===== config.mk =====
export PLATFORM = asap7
export DESIGN_NAME = fetch_unit
export DESIGN_NICKNAME = d
export VERILOG_FILES = /design/src/rtl/cpu_pkg.sv /design/src/rtl/fetch_queue.sv /design/src/rtl/fetch_unit.sv
export SDC_FILE = /design/constraint.sdc
export NUM_CORES = 1
export LEC_CHECK = 0
export BUFFER_PORTS_ARGS = -buffer_cell BUFx2_ASAP7_75t_R
export CORE_UTILIZATION = 54
export CORNER = TC
export DETAILED_ROUTE_END_ITERATION = 10
export PLACE_DENSITY = 0.82
export SLEW_MARGIN = 20
export SYNTH_ARGS = -nofsm -noshare
export SYNTH_HDL_FRONTEND = slang
export SYNTH_SLANG_ARGS = --single-unit

===== constraint.sdc =====
# times in ps, capacitances in fF
create_clock -name clk -period 290 [get_ports clk]
set_clock_uncertainty 10 [all_clocks]
set_input_delay 0 -clock clk [delete_from_list [all_inputs] [get_ports clk]]
set_output_delay 0 -clock clk [all_outputs]
set_load 2 [all_outputs]

===== src/rtl/cpu_pkg.sv =====
// Shared CPU definitions: instruction field layout, NOP encoding, halt opcode
// and the fetch halt-FSM state type, used by fetch, decode and execute.
package cpu_pkg;
  localparam int unsigned ADDR_W_DEFAULT = 16;
  localparam logic [15:0] NOP_INSTR      = 16'h0000;
  localparam logic [3:0]  HALT_OPC       = 4'hF;

  localparam int unsigned OPC_MSB  = 15;
  localparam int unsigned OPC_LSB  = 12;
  localparam int unsigned IMMF_BIT = 11;
  localparam int unsigned RD_MSB   = 10;
  localparam int unsigned RD_LSB   = 8;
  localparam int unsigned RS1_MSB  = 7;
  localparam int unsigned RS1_LSB  = 5;
  localparam int unsigned RS2_MSB  = 4;
  localparam int unsigned RS2_LSB  = 2;
  localparam int unsigned IMM_MSB  = 4;
  localparam int unsigned IMM_LSB  = 0;

  typedef enum logic {
    FETCH_RUN,
    FETCH_HALT
  } fetch_state_e;

  function automatic logic [3:0] opcode_of(input logic [15:0] instr);
    return instr[OPC_MSB:OPC_LSB];
  endfunction
endpackage


===== src/rtl/fetch_queue.sv =====
// Synchronous FIFO of fetched {instruction, word address} pairs with flush.
// Head entry is presented combinationally; flush empties it in one cycle.
module fetch_queue
  import cpu_pkg::*;
#(
  parameter int unsigned ADDR_W = ADDR_W_DEFAULT,
  parameter int unsigned QDEPTH = 4,
  localparam int unsigned PTR_W = $clog2(QDEPTH),
  localparam int unsigned CNT_W = PTR_W + 1
) (
  input  logic              clk,
  input  logic              reset,
  input  logic              push,
  input  logic              pop,
  input  logic              flush,
  input  logic [15:0]       push_instr,
  input  logic [ADDR_W-1:0] push_addr,
  output logic [15:0]       head_instr,
  output logic [ADDR_W-1:0] head_addr,
  output logic [CNT_W-1:0]  count,
  output logic              empty,
  output logic              full
);
  logic [15:0]       instr_mem [QDEPTH];
  logic [ADDR_W-1:0] addr_mem  [QDEPTH];
  logic [PTR_W-1:0]  wr_ptr;
  logic [PTR_W-1:0]  rd_ptr;
  logic              do_pop;

  assign do_pop     = pop && !empty;
  assign empty      = (count == '0);
  assign full       = (count == CNT_W'(QDEPTH));
  assign head_instr = instr_mem[rd_ptr];
  assign head_addr  = addr_mem[rd_ptr];

  always_ff @(posedge clk) begin
    if (reset || flush) begin
      wr_ptr <= '0;
      rd_ptr <= '0;
      count  <= '0;
    end else begin
      if (push) begin
        instr_mem[wr_ptr] <= push_instr;
        addr_mem[wr_ptr]  <= push_addr;
        wr_ptr            <= wr_ptr + 1'b1;
      end
      if (do_pop) rd_ptr <= rd_ptr + 1'b1;
      case ({push, do_pop})
        2'b10:   count <= count + 1'b1;
        2'b01:   count <= count - 1'b1;
        default: count <= count;
      endcase
    end
  end

  // The fetch credit scheme must never let a response land on a full queue.
  always_ff @(posedge clk) begin
    if (!reset && !flush && push) assert (!full);
  end
endmodule


===== src/rtl/fetch_unit.sv =====
// Instruction fetch stage: PC, credit-limited issue to a 1-cycle imem,
// response queue toward decode, branch redirect/flush and halt FSM.
module fetch_unit
  import cpu_pkg::*;
#(
  parameter int unsigned       ADDR_W      = ADDR_W_DEFAULT,
  parameter int unsigned       QDEPTH      = 4,
  parameter logic [ADDR_W-1:0] RESET_PC    = '0,
  parameter logic [3:0]        HALT_OPCODE = HALT_OPC
) (
  input  logic              clk,
  input  logic              reset,
  input  logic              stall,
  input  logic              is_branch_taken,
  input  logic [15:0]       branch_target,
  output logic              imem_req,
  output logic [ADDR_W-1:0] imem_addr,
  input  logic [15:0]       imem_rdata,
  output logic [15:0]       instr,
  output logic              instr_valid,
  output logic [ADDR_W-1:0] pc_out,
  output logic              halted
);
  localparam int unsigned CNT_W = $clog2(QDEPTH) + 1;

  fetch_state_e      state;
  logic [ADDR_W-1:0] pc;
  logic [ADDR_W-1:0] req_addr;
  logic              inflight;
  logic              squash;
  logic [CNT_W-1:0]  q_count;
  logic              q_empty;
  logic              q_full;
  logic [15:0]       head_instr;
  logic [ADDR_W-1:0] head_addr;
  logic              ret_valid;
  logic              push_halt;
  logic              pop;

  assign ret_valid = inflight && !squash;
  assign push_halt = ret_valid && (opcode_of(imem_rdata) == HALT_OPCODE);

  // Outstanding requests count against queue space so every response has a slot.
  assign imem_req = !reset && (state == FETCH_RUN) && !is_branch_taken &&
                    ((q_count + CNT_W'(inflight)) < CNT_W'(QDEPTH));
  assign imem_addr = pc;

  assign instr_valid = !q_empty && !is_branch_taken;
  assign instr       = instr_valid ? head_instr : NOP_INSTR;
  assign pc_out      = instr_valid ? head_addr : '0;
  assign pop         = instr_valid && !stall;
  assign halted      = (state == FETCH_HALT);

  always_ff @(posedge clk) begin
    if (reset) begin
      state    <= FETCH_RUN;
      pc       <= RESET_PC;
      req_addr <= '0;
      inflight <= 1'b0;
      squash   <= 1'b0;
    end else if (is_branch_taken) begin
      state    <= FETCH_RUN;
      pc       <= branch_target[ADDR_W-1:0];
      inflight <= 1'b0;
      squash   <= inflight;
    end else begin
      inflight <= imem_req;
      if (imem_req) begin
        pc       <= pc + 1'b1;
        req_addr <= pc;
      end
      // A request issued alongside the halt word's return fetches past the
      // halt; its response is discarded so only words up to the halt drain.
      squash <= push_halt && imem_req;
      if (push_halt) state <= FETCH_HALT;
    end
  end

  fetch_queue #(
    .ADDR_W(ADDR_W),
    .QDEPTH(QDEPTH)
  ) u_queue (
    .clk       (clk),
    .reset     (reset),
    .push      (ret_valid),
    .pop       (pop),
    .flush     (is_branch_taken),
    .push_instr(imem_rdata),
    .push_addr (req_addr),
    .head_instr(head_instr),
    .head_addr (head_addr),
    .count     (q_count),
    .empty     (q_empty),
    .full      (q_full)
  );

  logic unused_full;
  assign unused_full = q_full;
endmodule


==> metrics.md, run 1 <==
| Metric | Value |
|---|---|
| Largest family of logic cells by synthesized area | `compound AO/OA/AOI/OAI gates` |
| Diodes inserted | `0` |
| Placed insts | `1098` |
| Die Height | `16.7 um` |
| Largest cells by area after synthesis | `DFFHQNx1 43%, NAND2x1 9.2%, OA211x2 8.2%` |
| Worst path buffer plus inverter count | `3` |
| Worst-Skew Late Latency | `85 ps` |
| CP Capture Type | `output pin` |
| Clock sinks | `172` |
| Slew headroom | `68.8%` |
| Setup violators final | `34` |
| Peak supply drop | `4.66 mV` |
| Top-count cell post-synth | `DFFHQNx1` |
| Outcome | `complete, but fails checks` |
| Final slew viol count | `0` |
| Worst-Margin Slew | `99.9 ps` |
| Share of cells above drive strength 1 | `49.6%` |
| Crit-path cells | `BUFx12f, BUFx6f, OA211x2, OA21x2, BUFx3` |
| CP top delay family | `buffers and inverters` |
| Tot GR Track Use | `11.0%` |
| Pre-antenna DRT Iters | `4` |
| Post-DP HPWL | `1440 um` |
| Top Ports | `87` |
| Cell type with the highest aggregate area in the netlist | `DFFHQNx1` |
| Root buf cell | `BUFx4` |
| Mapped Area | `117 um2` |
| RSZ-0062 raised after global routing | `yes` |
| Finished Core Util | `69.3%` |
| Cells after Synth | `927` |
| CP max FO | `13` |
| Fin crit share | `109%` |
| Top cell type's share of synthesized area | `42.7%` |
| Seq/Total Area, Yosys | `42.7%` |
| Yosys reg bits | `172` |
| Vias | `9147` |
| Slowest CP cell | `DFFHQNx3` |
| Post-synthesis compound-gate area fraction | `27.2%` |
| Post-synth top cells | `172 x DFFHQNx1, 123 x NAND2x1, 101 x INVx1` |
| First-pass GRT wire length | `4080 um` |
| Hold Fails Final Rpt | `0` |
| Crit path arrival time | `306 ps` |
| Gr ovfl total | `0` |
| GPL Wtd Cong | `0.521` |
| Average wire per standard cell | `1.95 um` |
| Final Critical Period | `316 ps` |
| Failing checks | `setup timing` |
| Syn_area_per_cell | `0.127 um2` |
| Clk buf depth | `2` |
| Number of max-cap violations | `0` |
| Ys Warns | `1` |
| Synth cell types | `31` |
| Synth Net Count | `963` |
| Leak pwr | `155 nW` |
| Crit Path Class | `register to output pin` |
| Power Total | `1.81 mW` |
| Fmax | `3.17 GHz` |
| Vias per cell | `7.04` |
| Effective utilization at floorplan | `54.8%` |
| Synth-to-Final Area Change | `26.4%` |
| DRT Wirelength | `2540 um` |
| Die X | `16.7 um` |
| Critical path startpoint category | `register` |
| Port bufs | `86` |
| CP required | `280 ps` |
| Number of cell rows | `54` |
| CP peak stage delay | `74 ps` |
| XOR/XNOR Fraction of Synth Area | `1.09%` |
| DRT iter0 DRCs | `250` |
| Hold crit path type | `primary input to register` |
| Routed Antenna Nets | `0` |
| Asr flop ratio synth | `0%` |
| CTS Buf Count | `17` |
| Residual DRC | `0` |
| Adder-Cell Fraction of Synth Area | `0%` |
| Main synth FF type | `DFFHQNx1` |
| Die area | `280 um2` |
| H-tree depth | `4` |
| Nets | `1215` |
| Simple-Gate Fraction of Synth Area | `20.9%` |
| Non-Filler Instances | `1300` |
| Largest net degree at the start of global routing | `34` |
| TritonCTS clock tree | `done` |
| Number of global-route vias before repair | `8526` |
| Worst setup margin | `-25.7 ps` |
| CORE AREA | `214 um2` |
| PD cells | `12200 mW/mm2` |
| Clk slew on worst S/H paths | `18 ps` |
## cell type report
cell class	instances	area [um2]
clock buffers	22	4.59
clock inverters	10	2.10
fillers	906	65.6
inverters	102	4.52
multi-input cells	587	58.2
flip-flops and latches	172	50.2
well taps	108	3.15
repair buffers	298	25.7
repair inverters	1	0.0583
## registers in the layout, indices dropped and copies added (netlist names), named ones only
| register | flops |
|---|---|
| u_queue.addr_mem | 64 |
| squash | 1 |
| u_queue.wr_ptr | 2 |
| inflight | 1 |
| halted | 1 |
| imem_addr | 16 |
| u_queue.instr_mem | 64 |
| u_queue.rd_ptr | 2 |
| req_addr | 16 |
| u_queue.count | 3 |
## power by group
part | switching [mW] | leakage, nW | internal, mW
registers | 0.0598 | 38.4 | 0.808
clock network | 0.289 | 8.18 | 0.350
logic | 0.113 | 109 | 0.186
## cells in the final DEF, fill, tap and decap left out, types with 18 or more instances in the layout
master,Yosys,routed
INVx1,101,100
DFFHQNx1,172,171
OA21x2,92,92
BUFx2,61,212
BUFx10,0,18
AND2x2,63,62
NOR2x1,49,49
BUFx6f,1,22
NAND2x1,123,118
AO21x1,78,78
BUFx3,3,53
AOI21x1,26,26
OA211x2,83,83
## tightest hold or removal path: cells and delay by family
kind	cells	cell delay, ps
compound gates	1	22
buf+inv	5	89
## worst paths after layout
check	from	slack, ps	cells after the start	end
setup / recovery	register	-26	5	pc_out[15]
hold / removal	imem_rdata[14]	3	6	u_queue.instr_mem[1][14]
setup reg to reg	inflight	-4	9	imem_addr[2]
hold reg to reg	u_queue.addr_mem[0][9]	44	1	u_queue.addr_mem[0][9]
## through the flow
step           area [um2]  setup slack [ps]  setup TNS, ps  hold WS, ps
2_1_floorplan         117              1.92              0        -1.80
3_3_place_gp          127              8.64              0         19.8
3_5_place_dp          127              2.03              0         20.1
4_1_cts               147             -22.6           -617       0.0411
5_1_grt               149             -35.5          -1053         2.34
6_report              149             -25.7           -734         3.31
## metal layers
layer / share of wire, % / wire, um / track usage (%) / up-vias
M6: 0 / 0 / 0 / 0
M3: 51 / 1290 / 23.1 / 613
M5: 2.5 / 63 / 2.74 / 0
M2: 36 / 911 / 24.8 / 4847
M7: 0 / 0 / 0 / -
M4: 11 / 272 / 2.88 / 81
M1: - / - / - / 3606
## repair_timing
| action | CTS | global route |
|---|---|---|
| cloned | 6 | 2 |
| hold buffers | 155 | 1 |
| gates resized for setup | 59 | 18 |
| pin swaps | 0 | 5 |
| endpoints found under the setup margin | 34 | 96 |
| setup buffers | 3 | 4 |
| endpoints found under the hold margin | 93 | 1 |
## kinds of logic after synthesis
group | count (synthesis)
and+or+nand+nor | 277
buffers and inverters | 168
DFF | 172
xor gates and xnor gates | 8
AOI/OAI and AO/OA | 302
(Power assumes the default switching activity.)
==> run 2: changes to the inputs <==
- CELL_PAD_IN_SITES_DETAIL_PLACEMENT: not set -> 1
- CELL_PAD_IN_SITES_GLOBAL_PLACEMENT: not set -> 1
- CORE_UTILIZATION: 54 -> 43
- SLEW_MARGIN: 20 -> not set
==> run 2 against run 1 <==
  * Critical endpoint is now instr[15]
  * Core utilization is 13 points lower
  * Clock power is 2% higher
  * Sequential power hardly changed
  * Combinational power is 1% higher
  * Register-to-register slack better by 5 ps
  * Wire length is 17% higher
  * Die area is 22% higher
  * Fmax is 1.5% lower
  * Non-clock buffer count is 7 higher
  * Power is 0.94% higher
  * The flow still finishes with violations (setup timing)
==> metrics.md, run 2 (synthesis gave the netlist of run 1 again) <==
| Metric | Value |
|---|---|
| Outcome | `complete, but fails checks` |
| Failing checks | `setup timing` |
| Nets | `1222 (+0.58%)` |
| Final slew viol count | `0 (unchanged)` |
| Diodes inserted | `0 (unchanged)` |
| WHS | `9.74 ps (+6.43 ps)` |
| Top Ports | `87 (unchanged)` |
| Commonest non-fill, non-tap cells in the layout | `235 x BUFx2, 171 x DFFHQNx1, 116 x NAND2x1` |
| Tot GR Track Use | `10.3% (-0.73 points)` |
| Clock sinks | `172 (unchanged)` |
| Final Critical Period | `320 ps (+4.76 ps)` |
| Worst setup margin | `-30.5 ps (-4.76 ps)` |
| Residual DRC | `0 (unchanged)` |
| Number of max-cap violations | `0 (unchanged)` |
| CP required | `280 ps (about the same)` |
| Root buf cell | `BUFx4` |
| CP Capture Type | `output pin` |
| Hold Crit Depth | `8 (+2)` |
| Fmax | `3.12 GHz (-1.5%)` |
| Crit Path Class | `register to output pin` |
| Largest net degree at the start of global routing | `40 (+18%)` |
| PD cells | `12200 mW/mm2 (+0.31%)` |
| Clk buf depth | `2 (unchanged)` |
| DRT Wirelength | `2980 um (+17%)` |
| Most common cell after layout, fill and taps aside | `BUFx2` |
| TritonCTS clock tree | `done` |
| Setup_tns | `-827 ps (-93.1 ps)` |
| Vias | `9354 (+2.3%)` |
| Share of cells above drive strength 1 | `50.1% (+0.54 points)` |
| Gr ovfl total | `0 (unchanged)` |
| Slew headroom | `76.2% (+7.5 points)` |
| RSZ-0062 raised after global routing | `yes` |
| DRT iter0 DRCs | `237 (-5.2%)` |
| Port bufs | `86 (unchanged)` |
| Vias per cell | `7.09 (+0.79%)` |
| HP Start | `branch_target[0]` |
| Effective utilization at floorplan | `44.0% (-11 points)` |
| CTS Buf Count | `17 (unchanged)` |
| CORE AREA | `267 um2 (+25%)` |
| Peak supply drop | `5.76 mV (+24%)` |
| Leak pwr | `156 nW (+0.41%)` |
| Hold Fails Final Rpt | `0 (unchanged)` |
| Reg-to-Reg Start | `inflight` |
| WHS Endpoint | `imem_addr[0]` |
| Setup violators final | `33 (-2.9%)` |
| Worst-Skew Late Latency | `87 ps (+2 ps)` |
| # fillers | `1875 (+110%)` |
| Die X | `18.5 um (+11%)` |
| Pre-antenna DRT Iters | `4 (unchanged)` |
| Critical path startpoint category | `register` |
| Average wire per standard cell | `2.26 um (+16%)` |
| GPL Wtd Cong | `0.517 (-0.82%)` |
| H-tree depth | `4 (unchanged)` |
| Hold crit path type | `primary input to register` |
| Worst reg-to-reg setup slack | `2 ps (+5 ps)` |
| First-pass GRT wire length | `4600 um (+13%)` |
| Synth-to-Final Area Change | `27.2%` |
| Top Registers | `u_queue.addr_mem: 64 flops, u_queue.instr_mem: 64 flops` |
| Crit path arrival time | `310 ps (+5 ps)` |
| CP max FO | `10 (-3)` |
| Die Height | `18.5 um (+11%)` |
| Worst-Margin Slew | `76.0 ps (-23.9 ps)` |
| Routed Antenna Nets | `0 (unchanged)` |
| Number of cell rows | `60 (+11%)` |
| Reg2reg path depth | `8 (-1)` |
| Post-DP HPWL | `1640 um (+14%)` |
| Fin crit share | `111% (+1.6 points)` |
| Die area | `343 um2 (+22%)` |
| Reg-to-reg endpoint | `imem_addr[12]` |
| Number of global-route vias before repair | `9111 (+6.9%)` |
| Clk slew on worst S/H paths | `19 ps (+2 ps)` |
[run 2: cell types whose count changed in the layout (fill, tap and decap cells not counted), sizes merged]
cell / change
BUF: +4
CKINVDC: -1
INV: +4
[run 2: repair_timing]
action	in CTS	in global routing
hold endpoints to repair	119	1
endpoints found under the setup margin	34	115
hold buffers	159	1
setup buffers	5	6
cloned	4	4
resized for setup	37	39
pin swaps	2	7
[run 2: stage by stage]
step | instance area [um2] | power, mW | worst slack [ps] | utilization [%] | cells
final | 149 | 1.82 | -30.5 | 56.0 | 1319
after global routing | 149 | 1.86 | -39.5 | 56.0 | 1319
after CTS | 147 | 1.81 | -27.0 | 55.1 | 1309
after detailed placement | 127 | 1.14 | 5.70 | 47.4 | 1109
after global placement | 127 | 1.14 | 10.7 | 47.4 | 1109
after floorplan | 117 | 1.10 | 1.92 | - | 927
[run 2: routing by layer]
layer / up-vias / routed length (um) / track usage (%)
M1: 3620 / - / -
M2: 5222 / 1110 / 22.6
M3: 445 / 1580 / 22.6
M4: 67 / 224 / 2.25
M5: 0 / 67 / 2.16
M6: 0 / 0 / 0
M7: - / 0 / 0
[run 2: where the power goes]
group          switching [mW]  leakage (nW)  internal (mW)  total [mW]
Sequential             0.0619          38.4          0.806       0.868
Clock                   0.311          8.29          0.340       0.652
Combinational           0.116           109          0.187       0.303
Total                   0.489           156           1.33        1.82
[run 2: worst max-delay path, cell delays in order, from the launching register on]
cell and delay (ps):
DFFHQNx3 72, BUFx3 32, BUFx8 33, NAND2x1 12, OA211x2 28, OA21x2 23, BUFx2 21
[run 2: how the worst max path moves through the flow]
stage                              end             start  depth (start not counted)  slack [ps]
after floorplan           imem_addr[0]  u_queue.count[0]                          7           2
after global placement    imem_addr[1]          inflight                          6          11
after detailed placement  imem_addr[1]          inflight                          6           6
after CTS                   pc_out[11]          register                          5         -27
after global routing         instr[15]          register                          6         -39
final                        instr[15]          register                          6         -30
[run 2: cell type report]
cell class              instances  area, um2  area share [%]
clock buffers                  19       4.24            2.84
clock inverters                13       2.29            1.53
inverters                     102       4.51            3.01
multi-input cells             587       58.3            39.0
flip-flops and latches        172       50.2            33.6
well taps                     120       3.50            2.34
repair buffers                305       26.3            17.6
repair inverters                1     0.0583          0.0390
==> run 3: changes to the inputs <==
- SKIP_CTS_REPAIR_TIMING: not set -> 1
==> run 3 against run 2 <==
  * The run still ends with setup timing unresolved
  * Core utilization shrank 1.0 points
  * Fmax shrank 0.75%
  * First-iteration DRC count shrank 9.3%
  * Sequential share of layout area grew 0.62 points
  * Worst setup slack lost 2.4 ps
  * Register-to-register slack lost 6 ps
  * Wire length shrank 3.0%
  * Critical path depth is the same
  * Critical path type unchanged
  * Critical endpoint is now pc_out[13]
==> metrics.md, run 3 (synthesis gave the netlist of run 1 again) <==
| Metric | Value |
|---|---|
| Power Total | `1.81 mW (-0.50%)` |
| Placed cell area | `127 um2 (unchanged)` |
| CTS Buf Count | `17 (unchanged)` |
| Worst-Margin Slew | `79.2 ps (+3.21 ps)` |
| Crit Path Class | `register to output pin` |
| Pre-antenna DRT Iters | `4 (unchanged)` |
| H-tree depth | `4 (unchanged)` |
| Largest net degree at the start of global routing | `40 (unchanged)` |
| Peak supply drop | `6.42 mV (+11%)` |
| Hold Fails Final Rpt | `0 (unchanged)` |
| Average wire per standard cell | `2.22 um (-1.9%)` |
| Port bufs | `86 (unchanged)` |
| Post-Layout Inst Area | `147 um2 (-1.8%)` |
| Crit path arrival time | `313 ps (+2 ps)` |
| RSZ-0062 raised after global routing | `yes` |
| Routed Antenna Nets | `0 (unchanged)` |
| Vias per cell | `7.05 (-0.59%)` |
| GPL Wtd Cong | `0.517 (unchanged)` |
| Clk buf depth | `2 (unchanged)` |
| Number of global-route vias before repair | `7918 (-13%)` |
| Critical Path Most Common Cell | `BUFx6f` |
| Most common cell after layout, fill and taps aside | `BUFx2` |
| Failing checks | `setup timing` |
| Post-DP HPWL | `1640 um (unchanged)` |
| Root buf cell | `BUFx4` |
| Reg2reg path depth | `7 (-1)` |
| Worst reg-to-reg setup slack | `-4 ps (-6 ps)` |
| CP required | `280 ps (about the same)` |
| Critical path startpoint category | `register` |
| Final Critical Period | `323 ps (+2.44 ps)` |
| Hold Crit Depth | `6 (-2)` |
| Worst path buffer plus inverter count | `3 (unchanged)` |
| Worst-Skew Late Latency | `88 ps (about the same)` |
| Fin crit share | `111% (+0.84 points)` |
| CP peak stage delay | `71 ps (about the same)` |
| Share of cells above drive strength 1 | `49.2% (-0.93 points)` |
| Gr ovfl total | `0 (unchanged)` |
| Final slew viol count | `0 (unchanged)` |
| Clock sinks | `172 (unchanged)` |
| Residual DRC | `0 (unchanged)` |
| Die area | `343 um2 (unchanged)` |
| Diodes inserted | `0 (unchanged)` |
| Synth-to-Final Area Change | `24.9%` |
| HP Start | `imem_rdata[12]` |
| PD cells | `12400 mW/mm2 (+1.3%)` |
| CORE AREA | `267 um2 (unchanged)` |
| TritonCTS clock tree | `done` |
| M2 wire length | `1100 um (-0.99%)` |
| WHS Endpoint | `u_queue.instr_mem[0][12]` |
| CP max FO | `18 (+8)` |
| Critical path depth | `6 (unchanged)` |
| CP top delay family | `buffers and inverters` |
| Outcome | `complete, but fails checks` |
| Setup_tns | `-893 ps (-66.4 ps)` |
| Reg-to-Reg Start | `inflight` |
| Effective utilization at floorplan | `44.0% (unchanged)` |
| Vias | `9200 (-1.6%)` |
| Crit-path cells | `BUFx6f, BUFx6f, NAND2x1, OA211x2, OA21x2, BUFx2` |
| Slowest CP cell | `DFFHQNx3` |
| First-pass GRT wire length | `3860 um (-16%)` |
| Fmax | `3.10 GHz (-0.75%)` |
| CP Capture Type | `output pin` |
| DRT Wirelength | `2890 um (-3.0%)` |
| Setup violators final | `34 (+3.0%)` |
| Leak pwr | `149 nW (-4.4%)` |
| M3 wire length | `1540 um (-2.4%)` |
| M4 WL | `193 um (-14%)` |
| Slew headroom | `75.2% (-1.0 points)` |
| Worst setup margin | `-32.9 ps (-2.44 ps)` |
| Top Registers | `u_queue.addr_mem: 64 flops, u_queue.instr_mem: 64 flops` |
| Clk slew on worst S/H paths | `18 ps (about the same)` |
| Commonest non-fill, non-tap cells in the layout | `236 x BUFx2, 171 x DFFHQNx1, 119 x NAND2x1` |
| Die Height | `18.5 um (unchanged)` |
| DRT iter0 DRCs | `215 (-9.3%)` |
| Die X | `18.5 um (unchanged)` |
| Reg-to-reg endpoint | `imem_addr[1]` |
| Top Ports | `87 (unchanged)` |
| Nets | `1208 (-1.1%)` |
| Number of max-cap violations | `0 (unchanged)` |
| Number of cell rows | `60 (unchanged)` |
| Hold crit path type | `primary input to register` |
| Tot GR Track Use | `8.57% (-1.7 points)` |
==> run 3: cell count changes in the layout (fill, tap and decap cells not counted), sizes merged <==
| cell | change |
|---|---|
| BUF | -14 |
==> run 3: final cells by class <==
class	instances	area, um2
Fill cell	1866	120
Multi-Input combinational cell	587	58.1
Sequential cell	172	50.2
Timing Repair Buffer	291	23.8
Inverter	102	4.53
Clock buffer	19	4.24
Tap cell	120	3.50
Clock inverter	13	2.29
Timing Repair inverter	1	0.0729
==> run 3: stage by stage <==
stage,hold slack [ps],instances,setup slack (ps),util (%)
4_1_cts,-73.7,1141,-51.6,49.9
3_3_place_gp,19.9,1109,10.7,47.4
6_report,2.81,1305,-32.9,55.0
3_5_place_dp,19.9,1109,5.70,47.4
2_1_floorplan,-1.80,927,1.92,-
5_1_grt,1.60,1305,-39.8,55.0
==> run 3: report_power, final <==
part	switching (mW)	internal [mW]
clock	0.309	0.340
combinational	0.115	0.182
sequential	0.0613	0.806
total	0.485	1.33
==> run 3: worst max path at each step <==
stage	slack (ps)	end
final	-33	pc_out[13]
after detailed placement	6	imem_addr[1]
after floorplan	2	imem_addr[0]
after CTS	-52	pc_out[10]
after global routing	-40	pc_out[14]
after global placement	11	imem_addr[1]
==> run 3: metal layers <==
layer  part of all wire [%]  vias to the layer above  GRT usage (%)
M7                        0                        -              0
M6                        0                        0              0
M5                      2.0                        0           1.85
M4                      6.7                       62           2.14
M3                       53                      450           17.6
M2                       38                     5096           20.1
M1                        -                     3592              -
==> run 3: tightest hold or removal path, cell delays in order <==
cell and delay [ps]:
BUFx2 15, BUFx2 17, BUFx2 17, BUFx2 17, BUFx2 23, AO21x1 23
